--- config.mk ---
export PLATFORM = asap7
export DESIGN_NAME = decoder_2_4_stream
export DESIGN_NICKNAME = d
export VERILOG_FILES = /design/src/rtl/decoder_pkg.sv /design/src/rtl/skid_buf_2.sv /design/src/rtl/decoder_2_4_stream.sv
export SDC_FILE = /design/constraint.sdc
export NUM_CORES = 1
export LEC_CHECK = 0
export BUFFER_PORTS_ARGS = -buffer_cell BUFx2_ASAP7_75t_R
export CORE_MARGIN = 3
export CORE_UTILIZATION = 40
export CORNER = WC
export CTS_CLUSTER_SIZE = 20
export DETAILED_ROUTE_END_ITERATION = 6
export PLACE_DENSITY_LB_ADDON = 0.25
export SLEW_MARGIN = 20
export SYNTH_ARGS = -nofsm -noshare
export SYNTH_HDL_FRONTEND = slang
export SYNTH_HIERARCHICAL = 1
export SYNTH_MINIMUM_KEEP_SIZE = 0
export SYNTH_SLANG_ARGS = --single-unit
export TNS_END_PERCENT = 20
--- constraint.sdc ---
# times in ps, capacitances in fF
create_clock -name clk -period 560 [get_ports clk]
set_clock_uncertainty 20 [all_clocks]
set_input_delay 28 -clock clk [delete_from_list [all_inputs] [get_ports clk]]
set_output_delay 28 -clock clk [all_outputs]
set_load 0.5 [all_outputs]
--- src/rtl/decoder_pkg.sv ---
// Shared widths, occupancy encodings and decode helper for the 2-to-4 stream decoder.
package decoder_pkg;

    localparam int unsigned CODE_W   = 2;
    localparam int unsigned ONEHOT_W = 4;
    localparam int unsigned OCC_W    = 2;

    typedef enum logic [OCC_W-1:0] {
        EMPTY = 2'd0,
        ONE   = 2'd1,
        FULL  = 2'd2
    } occ_e;

    // An encoder beat with V=0 carries no active line, so it decodes to all zeros.
    function automatic logic [ONEHOT_W-1:0] decode_code(
        input logic              v,
        input logic [CODE_W-1:0] code
    );
        logic [ONEHOT_W-1:0] w_word;
        w_word = '0;
        if (v) begin
            w_word = ONEHOT_W'(1) << code;
        end
        return w_word;
    endfunction

endpackage

--- src/rtl/skid_buf_2.sv ---
// Two-entry registered FIFO; the head entry drives the output directly so there is
// no combinational path from the push side to the pop side.
module skid_buf_2
    import decoder_pkg::*;
#(
    parameter int unsigned DATA_W = 4
) (
    input  logic              clk,
    input  logic              rst_n,
    input  logic              i_valid,
    input  logic [DATA_W-1:0] i_data,
    output logic              o_ready,
    output logic              o_valid,
    output logic [DATA_W-1:0] o_data,
    input  logic              i_ready
);

    occ_e              r_state;
    occ_e              w_state_nxt;
    logic              r_ready;
    logic              r_valid;
    logic [DATA_W-1:0] r_head;
    logic [DATA_W-1:0] r_tail;

    logic              w_ready_nxt;
    logic              w_valid_nxt;
    logic [DATA_W-1:0] w_head_nxt;
    logic [DATA_W-1:0] w_tail_nxt;

    logic              w_accept;
    logic              w_pop;

    assign w_accept = i_valid & r_ready;
    assign w_pop    = r_valid & i_ready;

    // State and registered outputs
    always_ff @(posedge clk or negedge rst_n) begin
        if (!rst_n) begin
            r_state <= EMPTY;
            r_ready <= 1'b0;
            r_valid <= 1'b0;
            r_head  <= '0;
            r_tail  <= '0;
        end else begin
            r_state <= w_state_nxt;
            r_ready <= w_ready_nxt;
            r_valid <= w_valid_nxt;
            r_head  <= w_head_nxt;
            r_tail  <= w_tail_nxt;
        end
    end

    // Occupancy transitions
    always_comb begin
        w_state_nxt = r_state;
        unique case (r_state)
            EMPTY: begin
                if (w_accept) begin
                    w_state_nxt = ONE;
                end
            end
            ONE: begin
                if (w_accept && !w_pop) begin
                    w_state_nxt = FULL;
                end else if (w_pop && !w_accept) begin
                    w_state_nxt = EMPTY;
                end
            end
            FULL: begin
                if (w_pop) begin
                    w_state_nxt = ONE;
                end
            end
            default: begin
                w_state_nxt = EMPTY;
            end
        endcase
    end

    // Next values of the registered outputs and storage
    always_comb begin
        w_ready_nxt = (w_state_nxt != FULL);
        w_valid_nxt = (w_state_nxt != EMPTY);
        w_head_nxt  = r_head;
        w_tail_nxt  = r_tail;
        unique case (r_state)
            EMPTY: begin
                if (w_accept) begin
                    w_head_nxt = i_data;
                end
            end
            ONE: begin
                if (w_accept && w_pop) begin
                    w_head_nxt = i_data;
                end else if (w_accept) begin
                    w_tail_nxt = i_data;
                end else if (w_pop) begin
                    w_head_nxt = '0;
                end
            end
            FULL: begin
                if (w_pop) begin
                    w_head_nxt = r_tail;
                end
            end
            default: begin
                w_head_nxt = '0;
                w_tail_nxt = '0;
            end
        endcase
    end

    assign o_ready = r_ready;
    assign o_valid = r_valid;
    assign o_data  = r_head;

endmodule

--- src/rtl/decoder_2_4_stream.sv ---
// Streaming 2-to-4 decoder behind a 2-entry skid buffer, with saturating per-code
// event counters for beats carrying a valid code.
module decoder_2_4_stream
    import decoder_pkg::*;
#(
    parameter int unsigned CNT_W = 8
) (
    input  logic                  clk,
    input  logic                  rst_n,
    input  logic [CODE_W-1:0]     in_code,
    input  logic                  in_v,
    input  logic                  in_valid,
    output logic                  in_ready,
    output logic [ONEHOT_W-1:0]   out_onehot,
    output logic                  out_valid,
    input  logic                  out_ready,
    input  logic                  clr_cnt,
    output logic [4*CNT_W-1:0]    cnt_flat
);

    localparam int unsigned NUM_CODES = ONEHOT_W;

    logic [ONEHOT_W-1:0] w_onehot;
    logic                w_in_ready;
    logic                w_accept;
    logic [CNT_W-1:0]    r_cnt [NUM_CODES];

    assign w_onehot = decode_code(in_v, in_code);
    assign w_accept = in_valid & w_in_ready;

    skid_buf_2 #(
        .DATA_W (ONEHOT_W)
    ) u_skid (
        .clk     (clk),
        .rst_n   (rst_n),
        .i_valid (in_valid),
        .i_data  (w_onehot),
        .o_ready (w_in_ready),
        .o_valid (out_valid),
        .o_data  (out_onehot),
        .i_ready (out_ready)
    );

    assign in_ready = w_in_ready;

    // Clear wins over a same-cycle accept; counts stick at all-ones
    always_ff @(posedge clk or negedge rst_n) begin
        if (!rst_n) begin
            for (int k = 0; k < NUM_CODES; k++) begin
                r_cnt[k] <= '0;
            end
        end else if (clr_cnt) begin
            for (int k = 0; k < NUM_CODES; k++) begin
                r_cnt[k] <= '0;
            end
        end else begin
            for (int k = 0; k < NUM_CODES; k++) begin
                if (w_accept && in_v && (in_code == CODE_W'(k)) && (r_cnt[k] != '1)) begin
                    r_cnt[k] <= r_cnt[k] + CNT_W'(1);
                end
            end
        end
    end

    always_comb begin
        cnt_flat = '0;
        for (int k = 0; k < NUM_CODES; k++) begin
            cnt_flat[k*CNT_W +: CNT_W] = r_cnt[k];
        end
    end

endmodule

==> key figures, run 1 <==
Final layout
  – Layout net count: 389
  – Filler cells: 558
  – Share of post-route cells with drive strength above 1: 31.9%
  – Diode count: 0
  – Layout area overhead: 17.3%

STA
  – Max_slew headroom: 32.4%
  – Max Clk Rate: 2320 MHz
  – Max-slew violations: 0
  – Final Cycle Share: 77.1%
  – RSZ-0062 raised after global routing: no
  – Setup Viol. Count Final: 0
  – Final hold violations: 0
  – WHS: 10.8 ps
  – TNS Setup: 0 ps
  – Worst-Margin Slew: 216 ps
  – Minimum clock period: 432 ps

Drt
  – Drt pass-1 iters: 4
  – DR iter-0 viols: 115
  – M4 Wirelength: 90 um
  – DRC viols: 0
  – Vias per cell: 6.59
  – Vias: 2990
  – Wire per inst: 1.97 um
  – M2 WL: 365 um
  – Post-DRT Antenna Nets: 0
  – M3 Wirelength: 400 um
  – Routed wire length: 894 um

Worst setup path
  – Worst Setup Start Kind: flop
  – Worst r2r src: cnt_flat[17]
  – Crit. Startpoint: cnt_flat[17]
  – Worst Reg-to-Reg Cells: 4
  – CP Max Fanout: 7
  – WP data required: 598 ps
  – Endpoint class of the critical path: flop
  – Critical path class: flop to flop
  – Arrival @ worst endpoint: 470 ps

Clocking
  – Hold_buf cts: 11
  – CTS tree: built
  – CTS Root Cell: BUFx2
  – Sink Count: 44
  – Bufs on Longest Clock Path: 2
  – Reg clk slew, reported paths: 63 ps
  – H-tree Lvls: 2
  – Clock Latency Late Sink: 84 ps
  – TritonCTS buffer count: 5
  – Post-CTS Setup Inserts: 0
  – CTS resizes: 0

Placed design
  – PortBufs: 45
  – Post-DP HPWL: 671 um
  – Global placer's final weighted congestion: 0.544

GRT
  – Gr ovfl total: 0
  – First-pass GRT wire length: 1430 um
  – Largest net degree at the start of global routing: 33
  – Vias in the first global route: 2821
  – Gr usage total: 4.16%

Worst hold path
  – Hold path depth: 4
  – Worst Min Path Start: in_valid
  – Hold crit path type: primary input to flop

Floorplan
  – Die Y: 16.1 um
  – I/O pins: 46
  – Die ar.: 259 um^2
  – Width of the die: 16.1 um
  – Number of core rows: 36
  – Initial Util: 41.8%
  – Core footprint: 97.6 um^2

Synthesis
  – Netlist cell types: 36
  – Syn_area_per_cell: 0.139 um^2
  – #FFs+latches synth: 44
  – FFs w/ async S/R, synth: 100%
  – Top cells by area, synth: DFFASRHQNx1 41%, INVx1 5.0%, AO21x1 4.1%
  – Mapped cell area: 40.8 um^2
  – Synth top area share: 40.9%
  – Mapped Cells: 294
  – Most used DFF post-synth: DFFASRHQNx1
  – Yosys warns: 33
  – Largest area contributor in the netlist: DFFASRHQNx1
  – Sequential fraction of the synthesis area: 40.9%

Power and ir drop
  – Switching Fraction: 37.9%
  – Int Power: 0.109 mW
  – P_sw: 0.0668 mW
  – Clock power share: 23.1%
  – Combinational share of power: 38.5%
  – Worst vdd ir: 2.03 mV
  – Reg power frac: 38.5%
  – Leakage dissipation: 487 nW
  – P per Cell Area: 3690 nW/um^2

Status
  – Status: completed

Flow run
  – # Max-Cap Violations: 0
worst paths after layout:
path / to / slack, ps
hold reg to reg: cnt_flat[7] / 69
max in group asynchronous: cnt_flat[11] / 407
setup reg to reg: cnt_flat[23] / 128
setup / recovery: cnt_flat[23] / 128
hold / removal: u_skid/r_state[0] / 11
min in group asynchronous: cnt_flat[6] / 14
layout make-up:
| type | instances | area [um^2] | area share (%) |
|---|---|---|---|
| Sequential cell | 44 | 16.7 | 34.9 |
| Tie cell | 44 | 1.92 | 4.02 |
| Multi-Input combinational cell | 175 | 19.7 | 41.1 |
| Inverter | 52 | 2.41 | 5.03 |
| Clock buffer | 7 | 0.714 | 1.49 |
| Clock inverter | 1 | 0.0729 | 0.152 |
| Tap cell | 72 | 2.10 | 4.39 |
| Timing Repair Buffer | 59 | 4.30 | 8.99 |
power groups by stage:
stage | combinational (mW) | clock [mW] | sequential (mW)
3_5_place_dp | 0.0674 | 0 | 0.0696
6_report | 0.0679 | 0.0407 | 0.0679
5_1_grt | 0.0726 | 0.0439 | 0.0686
4_1_cts | 0.0685 | 0.0413 | 0.0679
2_1_floorplan | 0.0666 | 0 | 0.0657
3_3_place_gp | 0.0669 | 0 | 0.0695
synth_stat cells, types with 4 or more instances:
library cell	n
INVx1	47
DFFASRHQNx1	44
AO21x1	19
NOR2x1	16
OR4x1	16
BUFx2	14
AND3x1	12
OR3x1	12
AND2x2	10
AND5x1	10
OAI21x1	10
AO32x1	9
OA211x2	8
AO31x2	7
NAND2x1	7
OA21x2	7
AOI21x1	4
INVx2	4
OR2x2	4
worst max-delay path: stages (launching register included):
cell         delay (ps)
DFFASRHQNx1         138
OR4x1                94
OR3x1                64
OR4x1                69
AOI21x1              20
state kept, by name, summed over array words and instances, names as in the netlist:
register	count
cnt_flat	32
u_skid/o_data	4
u_skid/r_tail	4
u_skid/r_state	2
u_skid/o_ready	1
u_skid/o_valid	1
logic make-up (layout without fill, tap and decap cells):
family	count (synthesis)	in the layout	share of synthesized area [%]
AO/OA/AOI/OAI	70	70	21.6
XOR/XNOR	3	3	1.18
buffers and inverters	73	119	10.8
AND/OR/NAND/NOR	102	102	25.4
flip-flops	44	44	40.9
other	2	44	0.214
stage by stage:
stage / cells / utilization, % / cell area [um^2] / worst slack [ps] / power (mW)
finish: 454 / 49.0 / 47.9 / 128 / 0.176
global route: 454 / 49.0 / 47.9 / 120 / 0.185
CTS: 454 / 49.0 / 47.9 / 131 / 0.178
detailed placement: 435 / 47.4 / 46.3 / 131 / 0.137
global placement: 435 / 47.4 / 46.3 / 138 / 0.136
floorplan: 336 / - / 42.6 / 145 / 0.132
metal layers:
| metal | share of wire [%] | GRT usage (%) | vias up |
|---|---|---|---|
| M1 | - | - | 1158 |
| M2 | 41 | 9.36 | 1653 |
| M3 | 45 | 7.50 | 148 |
| M4 | 10 | 2.09 | 31 |
| M5 | 4.3 | 1.41 | 0 |
| M6 | 0 | 0 | 0 |
| M7 | 0 | 0 | - |
placed cells by master (no fill, tap or decap), types with 2 or more instances in the layout:
cell,instances
NAND2x1,7
OR4x1,16
DFFASRHQNx1,44
INVx2,4
BUFx8,2
NOR3x1,3
OR2x2,4
AOI211x1,3
AND4x1,3
TIEHIx1,44
AO31x2,7
AND2x2,10
AOI21x1,4
BUFx2,64
OAI21x1,10
AND3x1,12
XNOR2x2,3
INVx1,47
AO32x1,9
AND5x1,10
OA211x2,8
AO21x1,19
OR5x2,2
AO211x2,2
OR4x2,3
OR3x1,12
NOR2x1,16
OA21x2,7
Power figures use the tool's default switching activity.
==> run 2: changes to the inputs <==
==> constraint.sdc (replaced) <==
# times in ps, capacitances in fF
create_clock -name clk -period 363 [get_ports clk]
set_clock_uncertainty 20 [all_clocks]
set_input_delay 18.15 -clock clk [delete_from_list [all_inputs] [get_ports clk]]
set_output_delay 18.15 -clock clk [all_outputs]
set_load 0.5 [all_outputs]
==> run 2 against run 1 <==
Against the previous run: total power grew 59%; clock power is 44% higher; core utilization is 5.7 points higher; register-to-register slack got worse by 150 ps; the flow now finishes with violations (setup timing); combinational power is 78% higher; global-route usage increased by 0.19 points; critical path depth is 1 higher; maximum frequency up 11%; worst hold slack lost 7.7 ps; worst setup slack lost 150 ps.
==> key figures, run 2 (synthesis gave the netlist of run 1 again) <==
STA
  – Worst-Margin Slew: 133 ps
  – TNS Setup: -292 ps
  – Max Clk Rate: 2570 MHz
  – Minimum clock period: 389 ps
  – RSZ-0062 raised after global routing: yes
  – Final hold violations: 0
  – Max_slew headroom: 58.4%
  – Final setup margin: -25.9 ps
  – Final Cycle Share: 107%
  – Max-slew violations: 0
  – Setup Viol. Count Final: 27

Power and ir drop
  – Worst vdd ir: 1.77 mV
  – Reg power frac: 36.2%
  – Combinational share of power: 43.0%
  – P_sw: 0.109 mW
  – Clock power share: 20.9%
  – Int Power: 0.171 mW
  – Leakage dissipation: 617 nW
  – Switching Fraction: 38.8%
  – P per Cell Area: 5270 nW/um^2

Worst setup path
  – Arrival @ worst endpoint: 424 ps
  – WP data required: 398 ps
  – Critical path class: flop to flop
  – Max incr delay on CP: 113 ps
  – Critical-path cell list: BUFx3 > OR4x2 > OR4x1 > OAI21x1 > OA211x2
  – Worst Setup Start Kind: flop
  – Worst Reg-to-Reg Cells: 5
  – CP Max Fanout: 2
  – Slowest CP cell: DFFASRHQNx1
  – Endpoint class of the critical path: flop

Drt
  – Vias per cell: 6.35
  – M2 WL: 377 um
  – M4 Wirelength: 96 um
  – DRC viols: 0
  – Post-DRT Antenna Nets: 0
  – M3 Wirelength: 436 um
  – Drt pass-1 iters: 3
  – Vias: 3290
  – Wire per inst: 1.82 um
  – DR iter-0 viols: 84
  – Routed wire length: 944 um

Placed design
  – Global placer's final weighted congestion: 0.534
  – Place WS: -23.4 ps
  – Placed Area: 50.5 um^2
  – Post-DP HPWL: 748 um
  – PortBufs: 45

Status
  – Failing checks: setup timing
  – Status: complete, but fails checks

Floorplan
  – Initial Util: 41.8%
  – Die Y: 16.1 um
  – Number of core rows: 36
  – I/O pins: 46
  – Core footprint: 97.6 um^2
  – Die ar.: 259 um^2
  – Width of the die: 16.1 um

GRT
  – Gr ovfl total: 0
  – Vias in the first global route: 3024
  – Gr usage total: 4.35%
  – First-pass GRT wire length: 1530 um
  – Largest net degree at the start of global routing: 27

Worst hold path
  – Hold crit path type: primary input to async pin

Final layout
  – Max FFs per register: 32
  – Layout net count: 453
  – Share of post-route cells with drive strength above 1: 43.3%
  – Layout area overhead: 30.9%
  – Filler cells: 507
  – Diode count: 0
  – Commonest non-fill, non-tap cell in the layout: BUFx2
  – Util after Layout: 54.7%
  – Most frequent cells in the layout: 108 x BUFx2, 44 x INVx1, 44 x DFFASRHQNx1, 44 x TIEHIx1, 18 x AO21x1
  – Final instance area: 53.4 um^2

Clocking
  – CTS tree: built
  – Bufs on Longest Clock Path: 2
  – Reg clk slew, reported paths: 71 ps
  – Sink Count: 44
  – TritonCTS buffer count: 5
  – CTS Root Cell: BUFx2
  – Clock Latency Late Sink: 85 ps
  – H-tree Lvls: 2

Flow run
  – # Max-Cap Violations: 0
## run 2: per-layer routing
layer	GRT usage [%]	share of wire, %
M3	8.27	46
M2	10.0	40
M7	0	0
M5	1.15	3.5
M6	0	0
M4	1.72	10
## run 2: power groups by stage
stage                     combinational, mW  sequential [mW]  clock [mW]
after detailed placement              0.116            0.104           0
after floorplan                       0.103            0.101           0
after global routing                  0.127            0.102      0.0638
after CTS                             0.120            0.101      0.0599
final                                 0.121            0.102      0.0587
after global placement                0.115            0.104           0
## run 2: final timing paths
check	to	start	slack (ps)
worst min register to register	cnt_flat[15]	cnt_flat[15]	71
worst min-delay path	cnt_flat[25]	rst_n	3
worst max-delay path	cnt_flat[12]	cnt_flat[10]	-26
worst max register to register	cnt_flat[12]	cnt_flat[10]	-26
min in group clk	cnt_flat[25]	clr_cnt	7
max in group asynchronous	u_skid/r_state[0]	rst_n	263
## run 2: final cells by class
type,instances,area [um^2],area share [%]
inverter,52,2.48,4.64
timing repair buffer,123,9.49,17.8
sequential,44,16.7,31.2
multi-input combinational,175,20.0,37.5
tap,72,2.10,3.93
clock buffer,6,0.539,1.01
tie,44,1.92,3.60
clock inverter,2,0.175,0.328
## run 2: critical path, delay by kind of cell, from the launching register on
kind / cells / cell delay [ps]
simple gates: 2 / 128
compound gates: 2 / 60
flops: 1 / 113
buf+inv: 1 / 39
## run 2: through the flow
step,hold slack [ps],total power [mW],cells
after floorplan,-30.1,0.204,336
after global placement,26.0,0.219,491
after detailed placement,27.0,0.220,491
after CTS,0.685,0.281,517
after global routing,0.293,0.293,518
final,3.11,0.281,518
## run 2: repair_timing
action                                  4_1_cts  5_1_grt
endpoints found under the setup margin       33       40
endpoints found under the hold margin        61        0
pin swaps                                    24       11
setup buffers                                 5        1
resized for setup                            16        8
hold buffers                                 13        0
gates cloned                                  0        0
==> run 3: changes to the inputs <==
--- a/config.mk
+++ b/config.mk
@@ -11,7 +11,7 @@
 export CORNER = WC
 export CTS_CLUSTER_SIZE = 20
 export DETAILED_ROUTE_END_ITERATION = 6
-export PLACE_DENSITY_LB_ADDON = 0.25
+export PLACE_DENSITY = 0.64
 export SLEW_MARGIN = 20
 export SYNTH_ARGS = -nofsm -noshare
 export SYNTH_HDL_FRONTEND = slang
==> constraint.sdc (replaced) <==
# times in ps, capacitances in fF
create_clock -name clk -period 440 [get_ports clk]
set_clock_uncertainty 20 [all_clocks]
set_input_delay 22 -clock clk [delete_from_list [all_inputs] [get_ports clk]]
set_output_delay 22 -clock clk [all_outputs]
set_load 0.5 [all_outputs]
==> run 3 against run 2 <==
Against the previous run: the flow now finishes without violations; non-clock buffer count decreased by 47; clock power decreased by 15%; via count decreased by 5.7%; wire length decreased by 3.3%; sequential share of layout area increased by 2.8 points; total power decreased by 19%; sequential power decreased by 18%; flip-flop and latch count unchanged; maximum frequency decreased by 5.7%; core utilization decreased by 4.5 points; worst hold slack improved by 3.2 ps; largest power group unchanged.
==> key figures, run 3 (synthesis gave the netlist of run 1 again) <==
Power and ir drop
  – Int Power: 0.138 mW
  – Leakage dissipation: 510 nW
  – P per Cell Area: 4640 nW/um^2
  – P_sw: 0.0886 mW
  – Total Power: 0.227 mW
  – Reg power frac: 36.9%
  – Switching Fraction: 38.9%
  – Clock power share: 22.0%
  – Worst vdd ir: 1.44 mV
  – Combinational share of power: 41.1%

Final layout
  – Final instance area: 49.0 um^2
  – Layout net count: 406
  – Layout area overhead: 20.2%
  – Diode count: 0
  – Most frequent cells in the layout: 80 x BUFx2, 47 x INVx1, 44 x DFFASRHQNx1, 44 x TIEHIx1, 19 x AO21x1
  – Commonest non-fill, non-tap cell in the layout: BUFx2
  – Max FFs per register: 32
  – Share of post-route cells with drive strength above 1: 34.8%

Worst setup path
  – Max incr delay on CP: 119 ps
  – Worst r2r src: cnt_flat[10]
  – Worst Setup Start Kind: flop
  – Slowest CP cell: DFFASRHQNx1
  – CP Max Fanout: 9
  – Critical path class: flop to flop
  – Endpoint class of the critical path: flop
  – Critical-path cell list: OR5x2 > NOR3x1 > OR3x1 > AND3x1
  – Crit path buf inv count: 0
  – Crit. Startpoint: cnt_flat[10]
  – Arrival @ worst endpoint: 451 ps
  – WP data required: 478 ps
  – Crit path max-delay family: simple AND/OR/NAND/NOR gates

Worst hold path
  – Hold crit path type: primary input to flop
  – Worst Min Path Start: in_valid

Floorplan
  – Initial Util: 41.8%
  – Die Y: 16.1 um
  – Width of the die: 16.1 um
  – Number of core rows: 36
  – Core footprint: 97.6 um^2
  – I/O pins: 46
  – Die ar.: 259 um^2

STA
  – Final setup margin: 27.7 ps
  – RSZ-0062 raised after global routing: no
  – Worst-Margin Slew: 176 ps
  – Setup Viol. Count Final: 0
  – Final Cycle Share: 93.7%
  – TNS Setup: 0 ps
  – Max_slew headroom: 44.9%
  – Final hold violations: 0
  – Max Clk Rate: 2430 MHz
  – Minimum clock period: 412 ps
  – Max-slew violations: 0

Drt
  – M3 Wirelength: 440 um
  – Vias: 3103
  – M2 WL: 358 um
  – Drt pass-1 iters: 3
  – DR iter-0 viols: 87
  – Post-DRT Antenna Nets: 0
  – DRC viols: 0
  – Vias per cell: 6.59
  – Wire per inst: 1.94 um
  – Routed wire length: 913 um
  – M4 Wirelength: 88 um

GRT
  – Gr ovfl total: 0
  – Gr usage total: 4.26%
  – First-pass GRT wire length: 1480 um
  – Largest net degree at the start of global routing: 26
  – Vias in the first global route: 2821

Placed design
  – Placed Area: 47.4 um^2
  – PortBufs: 45
  – Post-DP HPWL: 708 um
  – Global placer's final weighted congestion: 0.535
  – Place WS: 39.1 ps

Clocking
  – Reg clk slew, reported paths: 64 ps
  – TritonCTS buffer count: 5
  – CTS tree: built
  – Bufs on Longest Clock Path: 2
  – Clock Latency Late Sink: 88 ps
  – Sink Count: 44
  – H-tree Lvls: 2
  – Post-CTS Setup Inserts: 0
  – CTS Root Cell: BUFx2

Flow run
  – # Max-Cap Violations: 0

Status
  – Status: completed
[run 3: repair_timing]
item                      CTS  global route
resized for setup           0             0
hold buffers               13             0
hold endpoints to repair   44             0
[run 3: routing by layer]
| layer | up-vias | track usage [%] | share of wire [%] |
|---|---|---|---|
| M1 | 1192 | - | - |
| M7 | - | 0 | 0 |
| M2 | 1721 | 9.52 | 39 |
| M4 | 30 | 1.94 | 9.6 |
| M3 | 160 | 8.22 | 48 |
| M6 | 0 | 0 | 0 |
| M5 | 0 | 1.02 | 2.8 |
[run 3: metrics by stage]
stage	cells	hold slack [ps]	util (%)
detailed placement	450	46.8	48.5
CTS	471	1.47	50.2
global route	471	1.43	50.2
finish	471	6.34	50.2
floorplan	336	-26.2	-
global placement	450	44.6	48.5
[run 3: layout make-up]
| cell class | instances | area, um^2 |
|---|---|---|
| Inverter | 52 | 2.41 |
| Fill cell | 559 | 48.6 |
| Tie cell | 44 | 1.92 |
| Clock inverter | 2 | 0.160 |
| Clock buffer | 6 | 0.569 |
| Sequential cell | 44 | 16.7 |
| Multi-Input combinational cell | 175 | 19.7 |
| Tap cell | 72 | 2.10 |
| Timing Repair Buffer | 76 | 5.55 |
[run 3: power by group through the flow]
stage | registers (mW) | clock network, mW | logic (mW)
after CTS | 0.0841 | 0.0517 | 0.0942
after floorplan | 0.0836 | 0 | 0.0847
after global placement | 0.0860 | 0 | 0.0905
after detailed placement | 0.0862 | 0 | 0.0911
final | 0.0840 | 0.0501 | 0.0934
after global routing | 0.0848 | 0.0541 | 0.0988
[run 3: path summary, 6_finish.rpt]
| check | end | slack [ps] | depth (start not counted) |
|---|---|---|---|
| setup / recovery | cnt_flat[13] | 28 | 4 |
| setup reg to reg | cnt_flat[13] | 28 | 4 |
| hold / removal | u_skid/r_state[1] | 6 | 4 |
| min in group asynchronous | cnt_flat[16] | 13 | 5 |
| max in group asynchronous | u_skid/o_data[0] | 311 | 5 |
| hold reg to reg | cnt_flat[7] | 69 | 1 |
[run 3: worst reg2reg max path, delay by kind of cell, from the launching register on]
family           cells  stage delay [ps]
AND/OR/NAND/NOR      4              248
flip-flops           1              119
